File: config.mk
export PLATFORM = ihp-sg13g2
export DESIGN_NAME = traffic_light_sequencer_flat
export DESIGN_NICKNAME = d
export VERILOG_FILES = /design/src/rtl/traffic_light_pkg.sv /design/src/rtl/traffic_light_sequencer_if.sv /design/src/rtl/tick_prescaler.sv /design/src/rtl/traffic_light_sequencer.sv /design/src/flat_wrapper.sv
export SDC_FILE = /design/constraint.sdc
export NUM_CORES = 1
export LEC_CHECK = 0
export CAP_MARGIN = 15
export CELL_PAD_IN_SITES_DETAIL_PLACEMENT = 1
export CELL_PAD_IN_SITES_GLOBAL_PLACEMENT = 2
export CORE_ASPECT_RATIO = 1.75
export CORE_UTILIZATION = 40
export DETAILED_ROUTE_END_ITERATION = 16
export DONT_BUFFER_PORTS = 1
export PLACE_DENSITY = 0.75
export SYNTH_ARGS = -nofsm -noshare
export SYNTH_HDL_FRONTEND = slang
export SYNTH_HIERARCHICAL = 1
export SYNTH_SLANG_ARGS = --single-unit
File: constraint.sdc
create_clock -name clk -period 4.4 [get_ports clk]
set_clock_uncertainty 0.15 [all_clocks]
set_input_delay 0.22 -clock clk [delete_from_list [all_inputs] [get_ports clk]]
set_output_delay 0.22 -clock clk [all_outputs]
set_load 0.02 [all_outputs]
File: src/rtl/traffic_light_pkg.sv
// Phase encodings shared with the UART message select, default phase durations and lamp decode.
// Latency: none (types and constants only); backpressure: none.
package traffic_light_pkg;

    typedef enum logic [1:0] {
        GREEN  = 2'b00,
        YELLOW = 2'b01,
        RED    = 2'b10,
        PED    = 2'b11
    } phase_t;

    localparam int DEF_TICK_DIV    = 12_000_000;
    localparam int DEF_GREEN_S     = 10;
    localparam int DEF_YELLOW_S    = 3;
    localparam int DEF_RED_S       = 8;
    localparam int DEF_PED_S       = 6;
    localparam int DEF_MIN_GREEN_S = 4;

    // Lamp pattern {green, yellow, red, walk}; red stays lit through PED.
    function automatic logic [3:0] phase_lamps(phase_t p);
        logic [3:0] lamps;
        case (p)
            GREEN:   lamps = 4'b1000;
            YELLOW:  lamps = 4'b0100;
            RED:     lamps = 4'b0010;
            PED:     lamps = 4'b0011;
            default: lamps = 4'b0010;
        endcase
        return lamps;
    endfunction

endpackage

File: src/rtl/traffic_light_sequencer_if.sv
// Lamp, phase-code and pedestrian-button bundle of the traffic-light node.
// Latency: none (wiring only); backpressure: none, outputs are level/pulse signals.
interface traffic_light_sequencer_if;
    logic       ped_btn;
    logic       light_g;
    logic       light_y;
    logic       light_r;
    logic       ped_walk;
    logic [1:0] state_code;
    logic       state_change;
    logic [7:0] secs_left;

    modport master (
        input  ped_btn,
        output light_g, light_y, light_r, ped_walk,
        output state_code, state_change, secs_left
    );

    modport slave (
        output ped_btn,
        input  light_g, light_y, light_r, ped_walk,
        input  state_code, state_change, secs_left
    );
endinterface

File: src/rtl/tick_prescaler.sv
// Divides the clock into a one-cycle tick every TICK_DIV cycles, restartable by clear.
// Latency: tick is combinational from the count register; backpressure: none.
module tick_prescaler #(
    parameter int TICK_DIV = 12_000_000
) (
    input  logic clk,
    input  logic rst_n,
    input  logic clear,
    output logic tick
);

    localparam int W = (TICK_DIV > 1) ? $clog2(TICK_DIV) : 1;
    localparam logic [W-1:0] L_LAST = W'(TICK_DIV - 1);

    logic [W-1:0] r_cnt;

    always_ff @(posedge clk or negedge rst_n) begin
        if (!rst_n) begin
            r_cnt <= '0;
        end else if (clear || r_cnt == L_LAST) begin
            r_cnt <= '0;
        end else begin
            r_cnt <= r_cnt + W'(1);
        end
    end

    assign tick = (r_cnt == L_LAST);

endmodule

File: src/rtl/traffic_light_sequencer.sv
// Timed GREEN/YELLOW/RED cycle with a pedestrian phase on request; all outputs registered.
// Latency: exit tick at T shows new phase at T+1, button to pending 3 cycles; backpressure: none.
module traffic_light_sequencer
    import traffic_light_pkg::*;
#(
    parameter int TICK_DIV    = DEF_TICK_DIV,
    parameter int GREEN_S     = DEF_GREEN_S,
    parameter int YELLOW_S    = DEF_YELLOW_S,
    parameter int RED_S       = DEF_RED_S,
    parameter int PED_S       = DEF_PED_S,
    parameter int MIN_GREEN_S = DEF_MIN_GREEN_S
) (
    input  logic                      clk,
    input  logic                      rst_n,
    traffic_light_sequencer_if.master bus
);

    localparam logic [7:0] L_GREEN     = 8'(GREEN_S);
    localparam logic [7:0] L_YELLOW    = 8'(YELLOW_S);
    localparam logic [7:0] L_RED       = 8'(RED_S);
    localparam logic [7:0] L_PED       = 8'(PED_S);
    localparam logic [7:0] L_MIN_GREEN = 8'(MIN_GREEN_S);

    phase_t     r_phase;
    logic [7:0] r_e;
    logic [7:0] r_secs;
    logic       r_sync1;
    logic       r_sync2;
    logic       r_btn_q;
    logic       r_pending;
    logic       r_light_g;
    logic       r_light_y;
    logic       r_light_r;
    logic       r_ped_walk;
    logic       r_change;

    logic       w_tick;
    logic       w_btn_edge;
    logic       w_req;
    logic       w_exit;
    logic [7:0] w_dur;
    logic [7:0] w_e_next;
    phase_t     w_next;

    function automatic logic [7:0] dur_of(phase_t p);
        logic [7:0] d;
        case (p)
            GREEN:   d = L_GREEN;
            YELLOW:  d = L_YELLOW;
            RED:     d = L_RED;
            PED:     d = L_PED;
            default: d = L_GREEN;
        endcase
        return d;
    endfunction

    tick_prescaler #(
        .TICK_DIV (TICK_DIV)
    ) u_prescaler (
        .clk   (clk),
        .rst_n (rst_n),
        .clear (w_exit),
        .tick  (w_tick)
    );

    // A fresh edge counts as a request on its own cycle, so it wins a coincident RED exit.
    always_comb begin
        w_dur      = dur_of(r_phase);
        w_e_next   = r_e + 8'd1;
        w_btn_edge = r_sync2 & ~r_btn_q;
        w_req      = r_pending | (w_btn_edge & (r_phase != PED));
        w_exit     = w_tick & ((w_e_next == w_dur) |
                               ((r_phase == GREEN) & w_req & (w_e_next >= L_MIN_GREEN)));
        case (r_phase)
            GREEN:   w_next = YELLOW;
            YELLOW:  w_next = RED;
            RED:     w_next = w_req ? PED : GREEN;
            PED:     w_next = GREEN;
            default: w_next = GREEN;
        endcase
    end

    always_ff @(posedge clk or negedge rst_n) begin
        if (!rst_n) begin
            r_phase    <= GREEN;
            r_e        <= 8'd0;
            r_secs     <= L_GREEN;
            r_sync1    <= 1'b0;
            r_sync2    <= 1'b0;
            r_btn_q    <= 1'b0;
            r_pending  <= 1'b0;
            r_light_g  <= 1'b1;
            r_light_y  <= 1'b0;
            r_light_r  <= 1'b0;
            r_ped_walk <= 1'b0;
            r_change   <= 1'b0;
        end else begin
            r_sync1  <= bus.ped_btn;
            r_sync2  <= r_sync1;
            r_btn_q  <= r_sync2;
            r_change <= w_exit;

            if (w_exit) begin
                r_phase <= w_next;
                r_e     <= 8'd0;
                r_secs  <= dur_of(w_next);
                {r_light_g, r_light_y, r_light_r, r_ped_walk} <= phase_lamps(w_next);
            end else if (w_tick) begin
                r_e    <= w_e_next;
                r_secs <= r_secs - 8'd1;
            end

            // Requests raised during the walk itself are dropped.
            if (w_exit && w_next == PED) begin
                r_pending <= 1'b0;
            end else if (w_btn_edge && r_phase != PED) begin
                r_pending <= 1'b1;
            end
        end
    end

    assign bus.state_code   = r_phase;
    assign bus.light_g      = r_light_g;
    assign bus.light_y      = r_light_y;
    assign bus.light_r      = r_light_r;
    assign bus.ped_walk     = r_ped_walk;
    assign bus.state_change = r_change;
    assign bus.secs_left    = r_secs;

endmodule

File: src/flat_wrapper.sv
// flat-port wrapper written by rule: the top's interface ports become plain ports
module traffic_light_sequencer_flat import traffic_light_pkg::*;
#(
    parameter int TICK_DIV    = DEF_TICK_DIV,
    parameter int GREEN_S     = DEF_GREEN_S,
    parameter int YELLOW_S    = DEF_YELLOW_S,
    parameter int RED_S       = DEF_RED_S,
    parameter int PED_S       = DEF_PED_S,
    parameter int MIN_GREEN_S = DEF_MIN_GREEN_S
)
  (clk, rst_n, bus_ped_btn, bus_light_g, bus_light_y, bus_light_r, bus_ped_walk, bus_state_code, bus_state_change, bus_secs_left);
  traffic_light_sequencer_if bus_i ();
  input  logic clk;
  input  logic rst_n;
  input wire logic [$bits(bus_i.ped_btn)-1:0] bus_ped_btn;
  output wire logic [$bits(bus_i.light_g)-1:0] bus_light_g;
  output wire logic [$bits(bus_i.light_y)-1:0] bus_light_y;
  output wire logic [$bits(bus_i.light_r)-1:0] bus_light_r;
  output wire logic [$bits(bus_i.ped_walk)-1:0] bus_ped_walk;
  output wire logic [$bits(bus_i.state_code)-1:0] bus_state_code;
  output wire logic [$bits(bus_i.state_change)-1:0] bus_state_change;
  output wire logic [$bits(bus_i.secs_left)-1:0] bus_secs_left;
  assign bus_i.ped_btn = bus_ped_btn;
  assign bus_light_g = bus_i.light_g;
  assign bus_light_y = bus_i.light_y;
  assign bus_light_r = bus_i.light_r;
  assign bus_ped_walk = bus_i.ped_walk;
  assign bus_state_code = bus_i.state_code;
  assign bus_state_change = bus_i.state_change;
  assign bus_secs_left = bus_i.secs_left;
  traffic_light_sequencer #(.TICK_DIV(TICK_DIV), .GREEN_S(GREEN_S), .YELLOW_S(YELLOW_S), .RED_S(RED_S), .PED_S(PED_S), .MIN_GREEN_S(MIN_GREEN_S)) u_core (.clk(clk), .rst_n(rst_n), .bus(bus_i));
endmodule
==> results of run 1 <==
critical path: cells and delay by family, from the launching register on:
kind,cells,cell delay [ps]
AND/OR/NAND/NOR,6,800
flip-flops,1,230
buffers and inverters,5,820
AO/OA/AOI/OAI,2,520
layout make-up:
| type | count | area (µm²) | area share (%) |
|---|---|---|---|
| multi-input cells | 230 | 2380 | 44.57 |
| clock inverters | 6 | 32.66 | 0.6114 |
| flip-flops and latches | 50 | 2449 | 45.86 |
| inverters | 18 | 103.4 | 1.936 |
| repair buffers | 20 | 163.3 | 3.057 |
| clock buffers | 9 | 212.3 | 3.974 |
registers in the layout (all words and copies together) (netlist names):
| name | count |
|---|---|
| u_core/bus.light_g | 1 |
| u_core/bus.light_r | 1 |
| u_core/bus.light_y | 1 |
| u_core/bus.ped_walk | 1 |
| u_core/bus.secs_left | 8 |
| u_core/bus.state_change | 1 |
| u_core/bus.state_code | 1 |
| u_core/r_btn_q | 1 |
| u_core/r_e | 8 |
| u_core/r_pending | 1 |
| u_core/r_sync1 | 1 |
| u_core/r_sync2 | 1 |
| u_core/u_prescaler/r_cnt | 24 |
metal layers:
metal	global-route usage, %	share of wire [%]
Metal2	19.35	61
Metal3	7.812	36
Metal5	0	0
Metal4	0.1246	3.3
worst max path at each step:
| stage | from | endpoint | slack, ps | cells after the start |
|---|---|---|---|---|
| floorplan | u_core/u_prescaler/r_cnt[0] | u_core/u_prescaler/r_cnt[19] | 2600 | 10 |
| global placement | u_core/bus.light_r | u_core/u_prescaler/r_cnt[15] | 1880 | 13 |
| detailed placement | u_core/bus.state_code[0] | u_core/u_prescaler/r_cnt[15] | 1780 | 13 |
| CTS | u_core/bus.state_code[0] | u_core/u_prescaler/r_cnt[15] | 1760 | 13 |
| global route | u_core/bus.state_code[0] | u_core/u_prescaler/r_cnt[15] | 1520 | 13 |
| finish | u_core/bus.state_code[0] | u_core/u_prescaler/r_cnt[15] | 1770 | 13 |
cells by family after synthesis:
group                     count (synthesis)
DFF                                      50
and+or+nand+nor                         148
xor gates and xnor gates                 13
buffers and inverters                    37
AOI/OAI and AO/OA                        64
muxes                                     5
placed cells by master (no fill, tap or decap), drive strengths merged, types with 7 or more instances in the layout:
cell / count
inv: 24
xnor2: 7
nor2b: 11
nor4: 8
nand2: 18
buf: 27
o21ai: 35
nand2b: 8
nor3: 22
or3: 7
a21oi: 8
a221oi: 9
nand3: 15
nand4: 13
nor2: 20
dfrbpq: 50
a21o: 8
metrics by stage:
step | cells | util [%]
after floorplan | 317 | -
after global placement | 316 | 40.43
after detailed placement | 316 | 40.43
after CTS | 332 | 42.52
after global routing | 333 | 42.65
final | 333 | 42.65
what timing repair did:
| item | in CTS | in global routing |
|---|---|---|
| endpoints found under the hold margin | 1 | 9 |
| gates resized for setup | 0 | 0 |
| setup buffers | 0 | 0 |
| hold buffers | 1 | 1 |
report_power, final:
| part | switching, mW | internal (mW) |
|---|---|---|
| Clock | 0.118 | 0.155 |
| Sequential | 0.000194 | 0.610 |
| Combinational | 0.00124 | 0.00116 |
==> run_results.csv, run 1 <==
group,metric,value,unit
layout,syn2layout_area_growth,4.102,%
sta,rsz0062_at_grt,"no",
clock_network,cts_buffers,9,
run,cap_violations,0,
placed_design,hpwl,7293,µm
sta,worstMarginPinSlew,556.8,ps
run_status,violations,"hold timing, fanout limit",
route,via_per_inst,7.225,
layout,layout.nets,332,
global_route,grt_max_degree,51,
route,vias,2406,
setup_path,cp_max_fo,8,
synth,synthTopCellsByCount,"dfrbpq_1 (50), o21ai_1 (35), nor3_1 (21)",
floorplan,fp-row-count,39,
synth,synth_comb_area_leader,"simple AND/OR/NAND/NOR gates",
synth,syn_inst,317,
setup_path,critPathCaptureType,"flop",
setup_path,r2r_slack,1770,ps
power,ir_worst_vdd,1.119,mV
synth,yosysUniqueCellTypes,33,
run_status,outcome,"complete, but fails checks",
route,final_antenna_net_count,0,
sta,slew_headroom,77.79,%
clock_network,clock_latency,180,ps
layout,n_antenna_cell,0,
floorplan,die_h,184.8,µm
setup_path,slowest_delay,470,ps
synth,synth_area_leaders,"dfrbpq_1 (48%), o21ai_1 (6.2%), nor3_1 (3.7%)",
sta,hold_violations,16,
route,wl_metal3,3572,µm
power,finalPower,886.3,µW
floorplan,die-area,22290,µm²
synth,synth_largest_area_cell,"dfrbpq_1",
setup_path,worstPathRequired,4310,ps
global_route,grt_pass1_wl,15980,µm
layout,drive_gt1_share,4.204,%
sta,drv_slew,0,
clock_network,cts_tree,"built",
floorplan,die_w,120.6,µm
layout,design_area,5342,µm²
setup_path,reg2reg_from,"u_core/bus.state_code[0]",
route,drtIter0Drc,154,
sta,fin_crit,2630,ps
sta,final.setup.worst_slack,1770,ps
clock_network,clk_transition_reported_paths,30,ps
sta,hold_ws,-6.794,ps
placed_design,io_buffers,0,
sta,fmax,380.2,MHz
global_route,first_global_vias,2425,
sta,fanout_violations,1,
placed_design,dp_slack,1785,ps
floorplan,start_util,40.97,%
synth,ys_warn_count,5,
synth,synth_top_area_share,47.74,%
floorplan,nWellTaps,0,
setup_path,cp.arrival,2540,ps
setup_path,reg2regPathDepth,13,
clock_network,root_buffer,"buf_8",
global_route,antenna_found_initial,0,
route,totalWireLength,10000,µm
global_route,grt_util_all_layers,6.511,%
sta,setup_viol,0,
setup_path,path_class,"flop to flop",
synth,syn_area,5131,µm²
route,wl_metal2,6101,µm
synth,syn_avg_cell_area,16.19,µm²
synth,ys_ff_latch,50,
route,wl_per_cell,30.04,µm
setup_path,rr_endpoint,"u_core/u_prescaler/r_cnt[15]",
clock_network,cts.sinks,50,
placed_design,gp_congestion,0.4379,
synth,yosys.area_share.simple,27.97,%
power,power.leakage,439.8,nW
worst_hold_path,min_path_type,"primary input to asynchronous set/reset pin",
synth,synth_nets,320,
route,drc,0,
synth,synth_compound_area_share,12.97,%
layout,fillers,872,
global_route,gr-total-overflow,0,
setup_path,crit_chain,"buf_1, nor2_2, nand4_1, and3_1, a221oi_1, nand2_2, inv_4, buf_1, buf_1, buf_1, nor2b_1, o21ai_1, nand3_1",
clock_network,cts_buffer_depth,2,
synth,synth_ff_type,"dfrbpq_1",
route,routed-wl-metal4,329,µm
placed_design,place_area,5064,µm²
floorplan,ios,18,
route,firstDrtPassIters,4,
power,p_per_area,165.9,nW/µm²
sta,setup_tns,0,ps
synth,synth_most_common_cell,"dfrbpq_1",
clock_network,htreeDepth,3,
synth,ys_seq_area_share,47.74,%
sta,fin_crit_sh,59.77,%
setup_path,path_common_cell,"buf_1",
floorplan,core,12520,µm²
setup_path,start_kind,"flop",
setup_path,worst_path_max_delay_cell,"a221oi_1",
synth,synth-xor-area-share,3.678,%
synth,synthMuxAreaShare,1.768,%
Power figures use the tool's default switching activity.
==> run 2: changes to the inputs <==
Settings changed: ABC_AREA set to 1, CORE_UTILIZATION 40 to 37.
Clock period 4.4 ns to 2.14 ns, I/O delays scaled along.
==> run 2 against run 1 <==
The run now ends clean; die area is 4.8% lower; register-to-register slack got worse by 1500 ps; global-route usage shrank 1.1 points; count of clock-buffer cells in the layout unchanged; via count is 21% lower; core utilization down 0.71 points; area after synthesis fell by 13%; critical path type unchanged.
==> run_results.csv, run 2 <==
group,metric,value,unit
route,routed-wl-metal4,25,µm
layout,largest_register_ffs,24,
setup_path,cp.buffers_inverters,3,
route,firstDrtPassIters,4,
sta,fin_crit_sh,88.96,%
floorplan,start_util,38.51,%
setup_path,worst_path_max_delay_cell,"dfrbpq_1",
global_route,grt_max_degree,51,
floorplan,die_h,180.0,µm
sta,hold_violations,0,
clock_network,cts_buffer_depth,2,
setup_path,reg2regPathDepth,13,
synth,synth_nets,289,
sta,fanout_violations,0,
route,wl_metal2,5141,µm
setup_path,start_kind,"flop",
layout,multi_input_area,1725,µm²
layout,drive_gt1_share,10.28,%
route,vias,1894,
synth,synth_area_leaders,"dfrbpq_1 (55%), nor2_1 (7.2%), nand2_1 (7.0%)",
run,cap_violations,0,
layout,fillers,828,
setup_path,worstPathRequired,2040,ps
setup_path,reg2reg_from,"u_core/u_prescaler/r_cnt[0]",
sta,hold_ws,43.11,ps
setup_path,path_common_cell,"nor2_1",
clock_network,cts_buffers,9,
setup_path,slowest_delay,200,ps
placed_design,gp_congestion,0.4408,
layout,layout_common_cells,"dfrbpq_1 (50), nor2_1 (44), nand2_1 (43), inv_1 (42), nor3_1 (23)",
global_route,antenna_found_initial,0,
synth,ys_seq_area_share,55.08,%
route,wl_per_cell,24.78,µm
setup_path,startpoint,"u_core/u_prescaler/r_cnt[0]",
layout,final_common_cell,"dfrbpq_1",
route,final_antenna_net_count,0,
setup_path,critPathCaptureType,"flop",
power,p_per_area,379.0,nW/µm²
route,drc,0,
global_route,gr-total-overflow,0,
power,power.leakage,406.9,nW
placed_design,io_buffers,0,
power,ir_worst_vdd,4.853,mV
sta,rsz0062_at_grt,"no",
floorplan,core,11550,µm²
clock_network,cts_tree,"built",
setup_path,crit_chain,"nand2_2, nor3_2, nand4_1, buf_2, nor2_1, inv_1, nor2_1, buf_1, nand3b_1, nor2_1, nand2b_1, xor2_1, nor2_1",
synth,synth_ff_type,"dfrbpq_1",
setup_path,path_class,"flop to flop",
floorplan,fp-row-count,37,
setup_path,cp_max_fo,4,
layout,n_antenna_cell,0,
floorplan,die-area,21220,µm²
synth,ys_ff_latch,50,
sta,fin_crit,1904,ps
setup_path,cpLargestDelayFamily,"simple AND/OR/NAND/NOR gates",
layout,largest-register,"u_core/u_prescaler/r_cnt",
layout,design_area,4843,µm²
clock_network,htreeDepth,3,
global_route,grt_pass1_wl,12670,µm
route,totalWireLength,7953,µm
sta,fmax,525.3,MHz
synth,yosysUniqueCellTypes,26,
setup_path,endpoint,"u_core/bus.secs_left[7]",
run_status,outcome,"complete, no violations",
route,drtIter0Drc,102,
setup_path,cp.arrival,1810,ps
clock_network,clock_latency,180,ps
sta,setup_tns,0,ps
setup_path,r2r_slack,240,ps
setup_path,cp.depth,13,
synth,synth_largest_area_cell,"dfrbpq_1",
route,via_per_inst,5.900,
layout,regArea,2449,µm²
setup_path,rr_endpoint,"u_core/bus.secs_left[7]",
layout,syn2layout_area_growth,8.894,%
sta,slew_headroom,86.70,%
floorplan,die_w,117.9,µm
synth,synthTopCellsByCount,"dfrbpq_1 (50), nor2_1 (44), nand2_1 (43)",
placed_design,hpwl,5679,µm
synth,syn_area,4447,µm²
clock_network,clk_transition_reported_paths,30,ps
sta,setup_viol,0,
floorplan,nWellTaps,0,
placed_design,place_area,4491,µm²
route,wl_metal3,2787,µm
layout,utilization,41.94,%
layout,layout.nets,320,
sta,drv_slew,0,
clock_network,cts_resized,0,
global_route,first_global_vias,2016,
clock_network,cts.sinks,50,
route,highest_layer,"Metal4",
synth,synth_top_area_share,55.08,%
synth,ys_warn_count,5,
global_route,grt_util_all_layers,5.419,%
floorplan,ios,18,
clock_network,root_buffer,"buf_8",
synth,syn_inst,286,
worst_hold_path,min_path_type,"flop to flop",
synth,syn_avg_cell_area,15.55,µm²
sta,worstMarginPinSlew,333.5,ps
synth,synth_most_common_cell,"dfrbpq_1",
[run 2: per-layer routing]
metal / GRT usage, % / vias to the layer above
Metal1: - / 1028
Metal2: 15.76 / 858
Metal3: 6.927 / 8
Metal4: 0 / 0
Metal5: 0 / -
[run 2: power by group]
| part | switching, mW | internal [mW] | total [mW] |
|---|---|---|---|
| logic | 0.0140 | 0.00485 | 0.0188 |
| clock network | 0.244 | 0.318 | 0.562 |
| registers | 0.000470 | 1.25 | 1.25 |
| total | 0.258 | 1.58 | 1.84 |
[run 2: metrics by stage]
step	setup slack [ps]	power [mW]	std cells
after global routing	9.409	1.891	321
final	236.2	1.836	321
after CTS	164.0	1.851	311
after global placement	199.8	1.267	294
after floorplan	287.0	1.268	286
after detailed placement	179.8	1.268	294
[run 2: logic make-up after synthesis]
family,count (synthesis),synth area share [%]
compound gates,25,5.345
xor+xnor,8,2.611
buf+inv,44,6.120
flops,50,55.08
simple gates,159,30.84
[run 2: worst min-delay path by stage]
stage	start	endpoint	slack [ps]	cells after the start
2_1_floorplan	bus_ped_btn	u_core/r_sync1	-10	0
3_3_place_gp	bus_ped_btn	u_core/r_sync1	-10	0
5_1_grt	u_core/r_sync1	u_core/r_sync2	50	0
6_report	u_core/r_sync1	u_core/r_sync2	40	0
3_5_place_dp	bus_ped_btn	u_core/r_sync1	-10	0
4_1_cts	u_core/r_sync1	u_core/r_sync2	40	0
[run 2: worst reg2reg max path, delay by kind of cell (launching register included)]
family,cells,stage delay [ps]
XOR/XNOR,1,110
buffers and inverters,3,300
AND/OR/NAND/NOR,9,1010
flip-flops,1,200
[run 2: repair_timing]
item / CTS / global route
hold buffers: 2 / 0
setup buffers: 0 / 1
hold endpoints to repair: 51 / 0
setup endpoints to repair: 0 / 7
[run 2: layout make-up]
type	count	share of cell area (%)
timing repair buffer	25	4.234
sequential	50	50.58
inverter	39	4.496
clock inverter	6	0.6744
clock buffer	9	4.384
multi-input combinational	192	35.63
==> run 3: changes to the inputs <==
Settings changed: CORE_UTILIZATION 37 to 38, CTS_BUF_LIST set to sg13g2_buf_8, PLACE_DENSITY 0.75 to 0.77.
==> run 3 against run 2 <==
Setup slack improved by 31 ps; clock power about the same; power about the same; wire length up 4.9%; non-clock buffer count grew 3; count of clock-buffer cells in the layout did not move; sequential share of layout area fell by 0.19 points; register-to-register slack better by 30 ps; cell area rose by 0.37%; cell count grew 0.93%; critical path type unchanged.
==> run_results.csv, run 3 (synthesis results as in run 2) <==
group,metric,value,unit
run_status,outcome,"complete, no violations",
worst_hold_path,min_path_type,"flop to flop",
global_route,metal2_usage,18.90,%
layout,syn2layout_area_growth,9.302,%
floorplan,die-area,20800,µm²
floorplan,nWellTaps,0,
route,vias,1959,
setup_path,rr_endpoint,"u_core/u_prescaler/r_cnt[6]",
sta,hold_violations,0,
setup_path,r2r_slack,270,ps
setup_path,worstPathRequired,2050,ps
floorplan,die_h,178.1,µm
global_route,antenna_found_initial,0,
clock_network,cts_buffers,9,
power,power.leakage,391.3,nW
sta,hold_ws,48.47,ps
global_route,grt_pass1_wl,13130,µm
layout,largest-register,"u_core/u_prescaler/r_cnt",
route,totalWireLength,8339,µm
floorplan,start_util,39.20,%
power,finalPower,1.837,mW
floorplan,die_w,116.8,µm
setup_path,reg2regPathDepth,11,
sta,fin_crit,1873,ps
sta,rsz0062_at_grt,"no",
setup_path,start_kind,"flop",
layout,largest_register_ffs,24,
sta,setup_viol,0,
layout,final_common_cell,"dfrbpq_1",
run,cap_violations,0,
setup_path,path_class,"flop to flop",
floorplan,ios,18,
clock_network,clock_latency,180,ps
worst_hold_path,holdPathEnd,"u_core/r_sync2",
clock_network,cts.sinks,50,
route,final_antenna_net_count,0,
layout,stdcell_count,324,
route,drc,0,
placed_design,place_inst,296,
route,drtIter0Drc,96,
global_route,gr-total-overflow,0,
setup_path,cp.arrival,1780,ps
sta,fmax,533.9,MHz
setup_path,critPathCaptureType,"flop",
global_route,first_global_vias,2005,
placed_design,io_buffers,0,
layout,layout.nets,323,
layout,n_antenna_cell,0,
layout,drive_gt1_share,9.568,%
placed_design,hpwl,6116,µm
route,firstDrtPassIters,4,
floorplan,core,11350,µm²
global_route,use_metal3,6.624,%
route,wl_per_cell,25.74,µm
sta,fanout_violations,0,
sta,worstMarginPinSlew,353.1,ps
power,p_per_area,377.9,nW/µm²
sta,setup_tns,0,ps
setup_path,cp_max_fo,7,
setup_path,reg2reg_from,"u_core/u_prescaler/r_cnt[0]",
global_route,grt_max_degree,51,
clock_network,clk_transition_reported_paths,30,ps
route,via_per_inst,6.046,
sta,drv_slew,0,
clock_network,root_buffer,"buf_8",
sta,slew_headroom,85.92,%
layout,layout_common_cells,"dfrbpq_1 (50), nor2_1 (44), nand2_1 (43), inv_1 (42), buf_1 (25)",
clock_network,htreeDepth,3,
worst_hold_path,min_from,"u_core/r_sync1",
power,ir_worst_vdd,2.837,mV
clock_network,cts_tree,"built",
global_route,grt_use_metal4,0,%
clock_network,cts_buffer_depth,2,
worst_hold_path,hold_depth,0,
global_route,top_usage_layer,"Metal2",
floorplan,fp-row-count,37,
sta,fin_crit_sh,87.53,%
global_route,grt_util_all_layers,5.932,%
placed_design,gp_congestion,0.4384,
-- run 3: cell count changes in the layout (fill, tap and decap cells not counted), sizes merged --
| cell | previous run | this run |
|---|---|---|
| buf | 32 | 35 |
-- run 3: how the worst max path moves through the flow --
stage	from	end	slack [ps]	cells after the start
floorplan	u_core/u_prescaler/r_cnt[0]	u_core/u_prescaler/r_cnt[21]	290	14
global placement	u_core/u_prescaler/r_cnt[0]	u_core/u_prescaler/r_cnt[4]	210	11
detailed placement	u_core/u_prescaler/r_cnt[0]	u_core/u_prescaler/r_cnt[4]	190	11
CTS	u_core/u_prescaler/r_cnt[0]	u_core/u_prescaler/r_cnt[1]	180	11
global route	u_core/u_prescaler/r_cnt[0]	u_core/u_prescaler/r_cnt[7]	20	11
finish	u_core/u_prescaler/r_cnt[0]	u_core/u_prescaler/r_cnt[6]	270	11
-- run 3: report_power, final --
part | switching, mW | internal, mW
Combinational | 0.0138 | 0.00485
Clock | 0.245 | 0.318
Sequential | 0.000434 | 1.25
-- run 3: worst max-delay path, cell delays in order, from the launching register on --
cell and delay, ps:
dfrbpq_1 200, nand2_2 80, nor3_2 130, nand4_1 200, nor2_1 160, inv_1 70, nor2_1 160, inv_1 90
a21oi_2 80, buf_1 170, buf_1 190, nor3_1 80
-- run 3: cell type report --
cell class | instances | area, µm²
Clock buffer | 9 | 212.3
Clock inverter | 6 | 32.66
Fill cell | 809 | 6485
Inverter | 39 | 217.7
Multi-Input combinational cell | 192 | 1725
Sequential cell | 50 | 2449
Timing Repair Buffer | 28 | 223.2
-- run 3: timing repair --
action	CTS	global route
setup buffers	0	2
setup endpoints to repair	0	23
hold buffers	2	0
hold endpoints to repair	51	0
gates resized for setup	0	1
-- run 3: stage by stage --
stage          worst slack [ps]  area (µm²)  util [%]
2_1_floorplan             287.0        4447         -
3_3_place_gp              208.1        4502     39.68
3_5_place_dp              185.4        4502     39.68
4_1_cts                   179.1        4779     42.12
5_1_grt                   19.42        4861     42.84
6_report                  266.9        4861     42.84
-- run 3: routing by layer --
metal | up-vias | wire, µm
Metal5 | - | 0
Metal4 | 0 | 46
Metal3 | 21 | 2875
Metal2 | 907 | 5417
Metal1 | 1031 | -
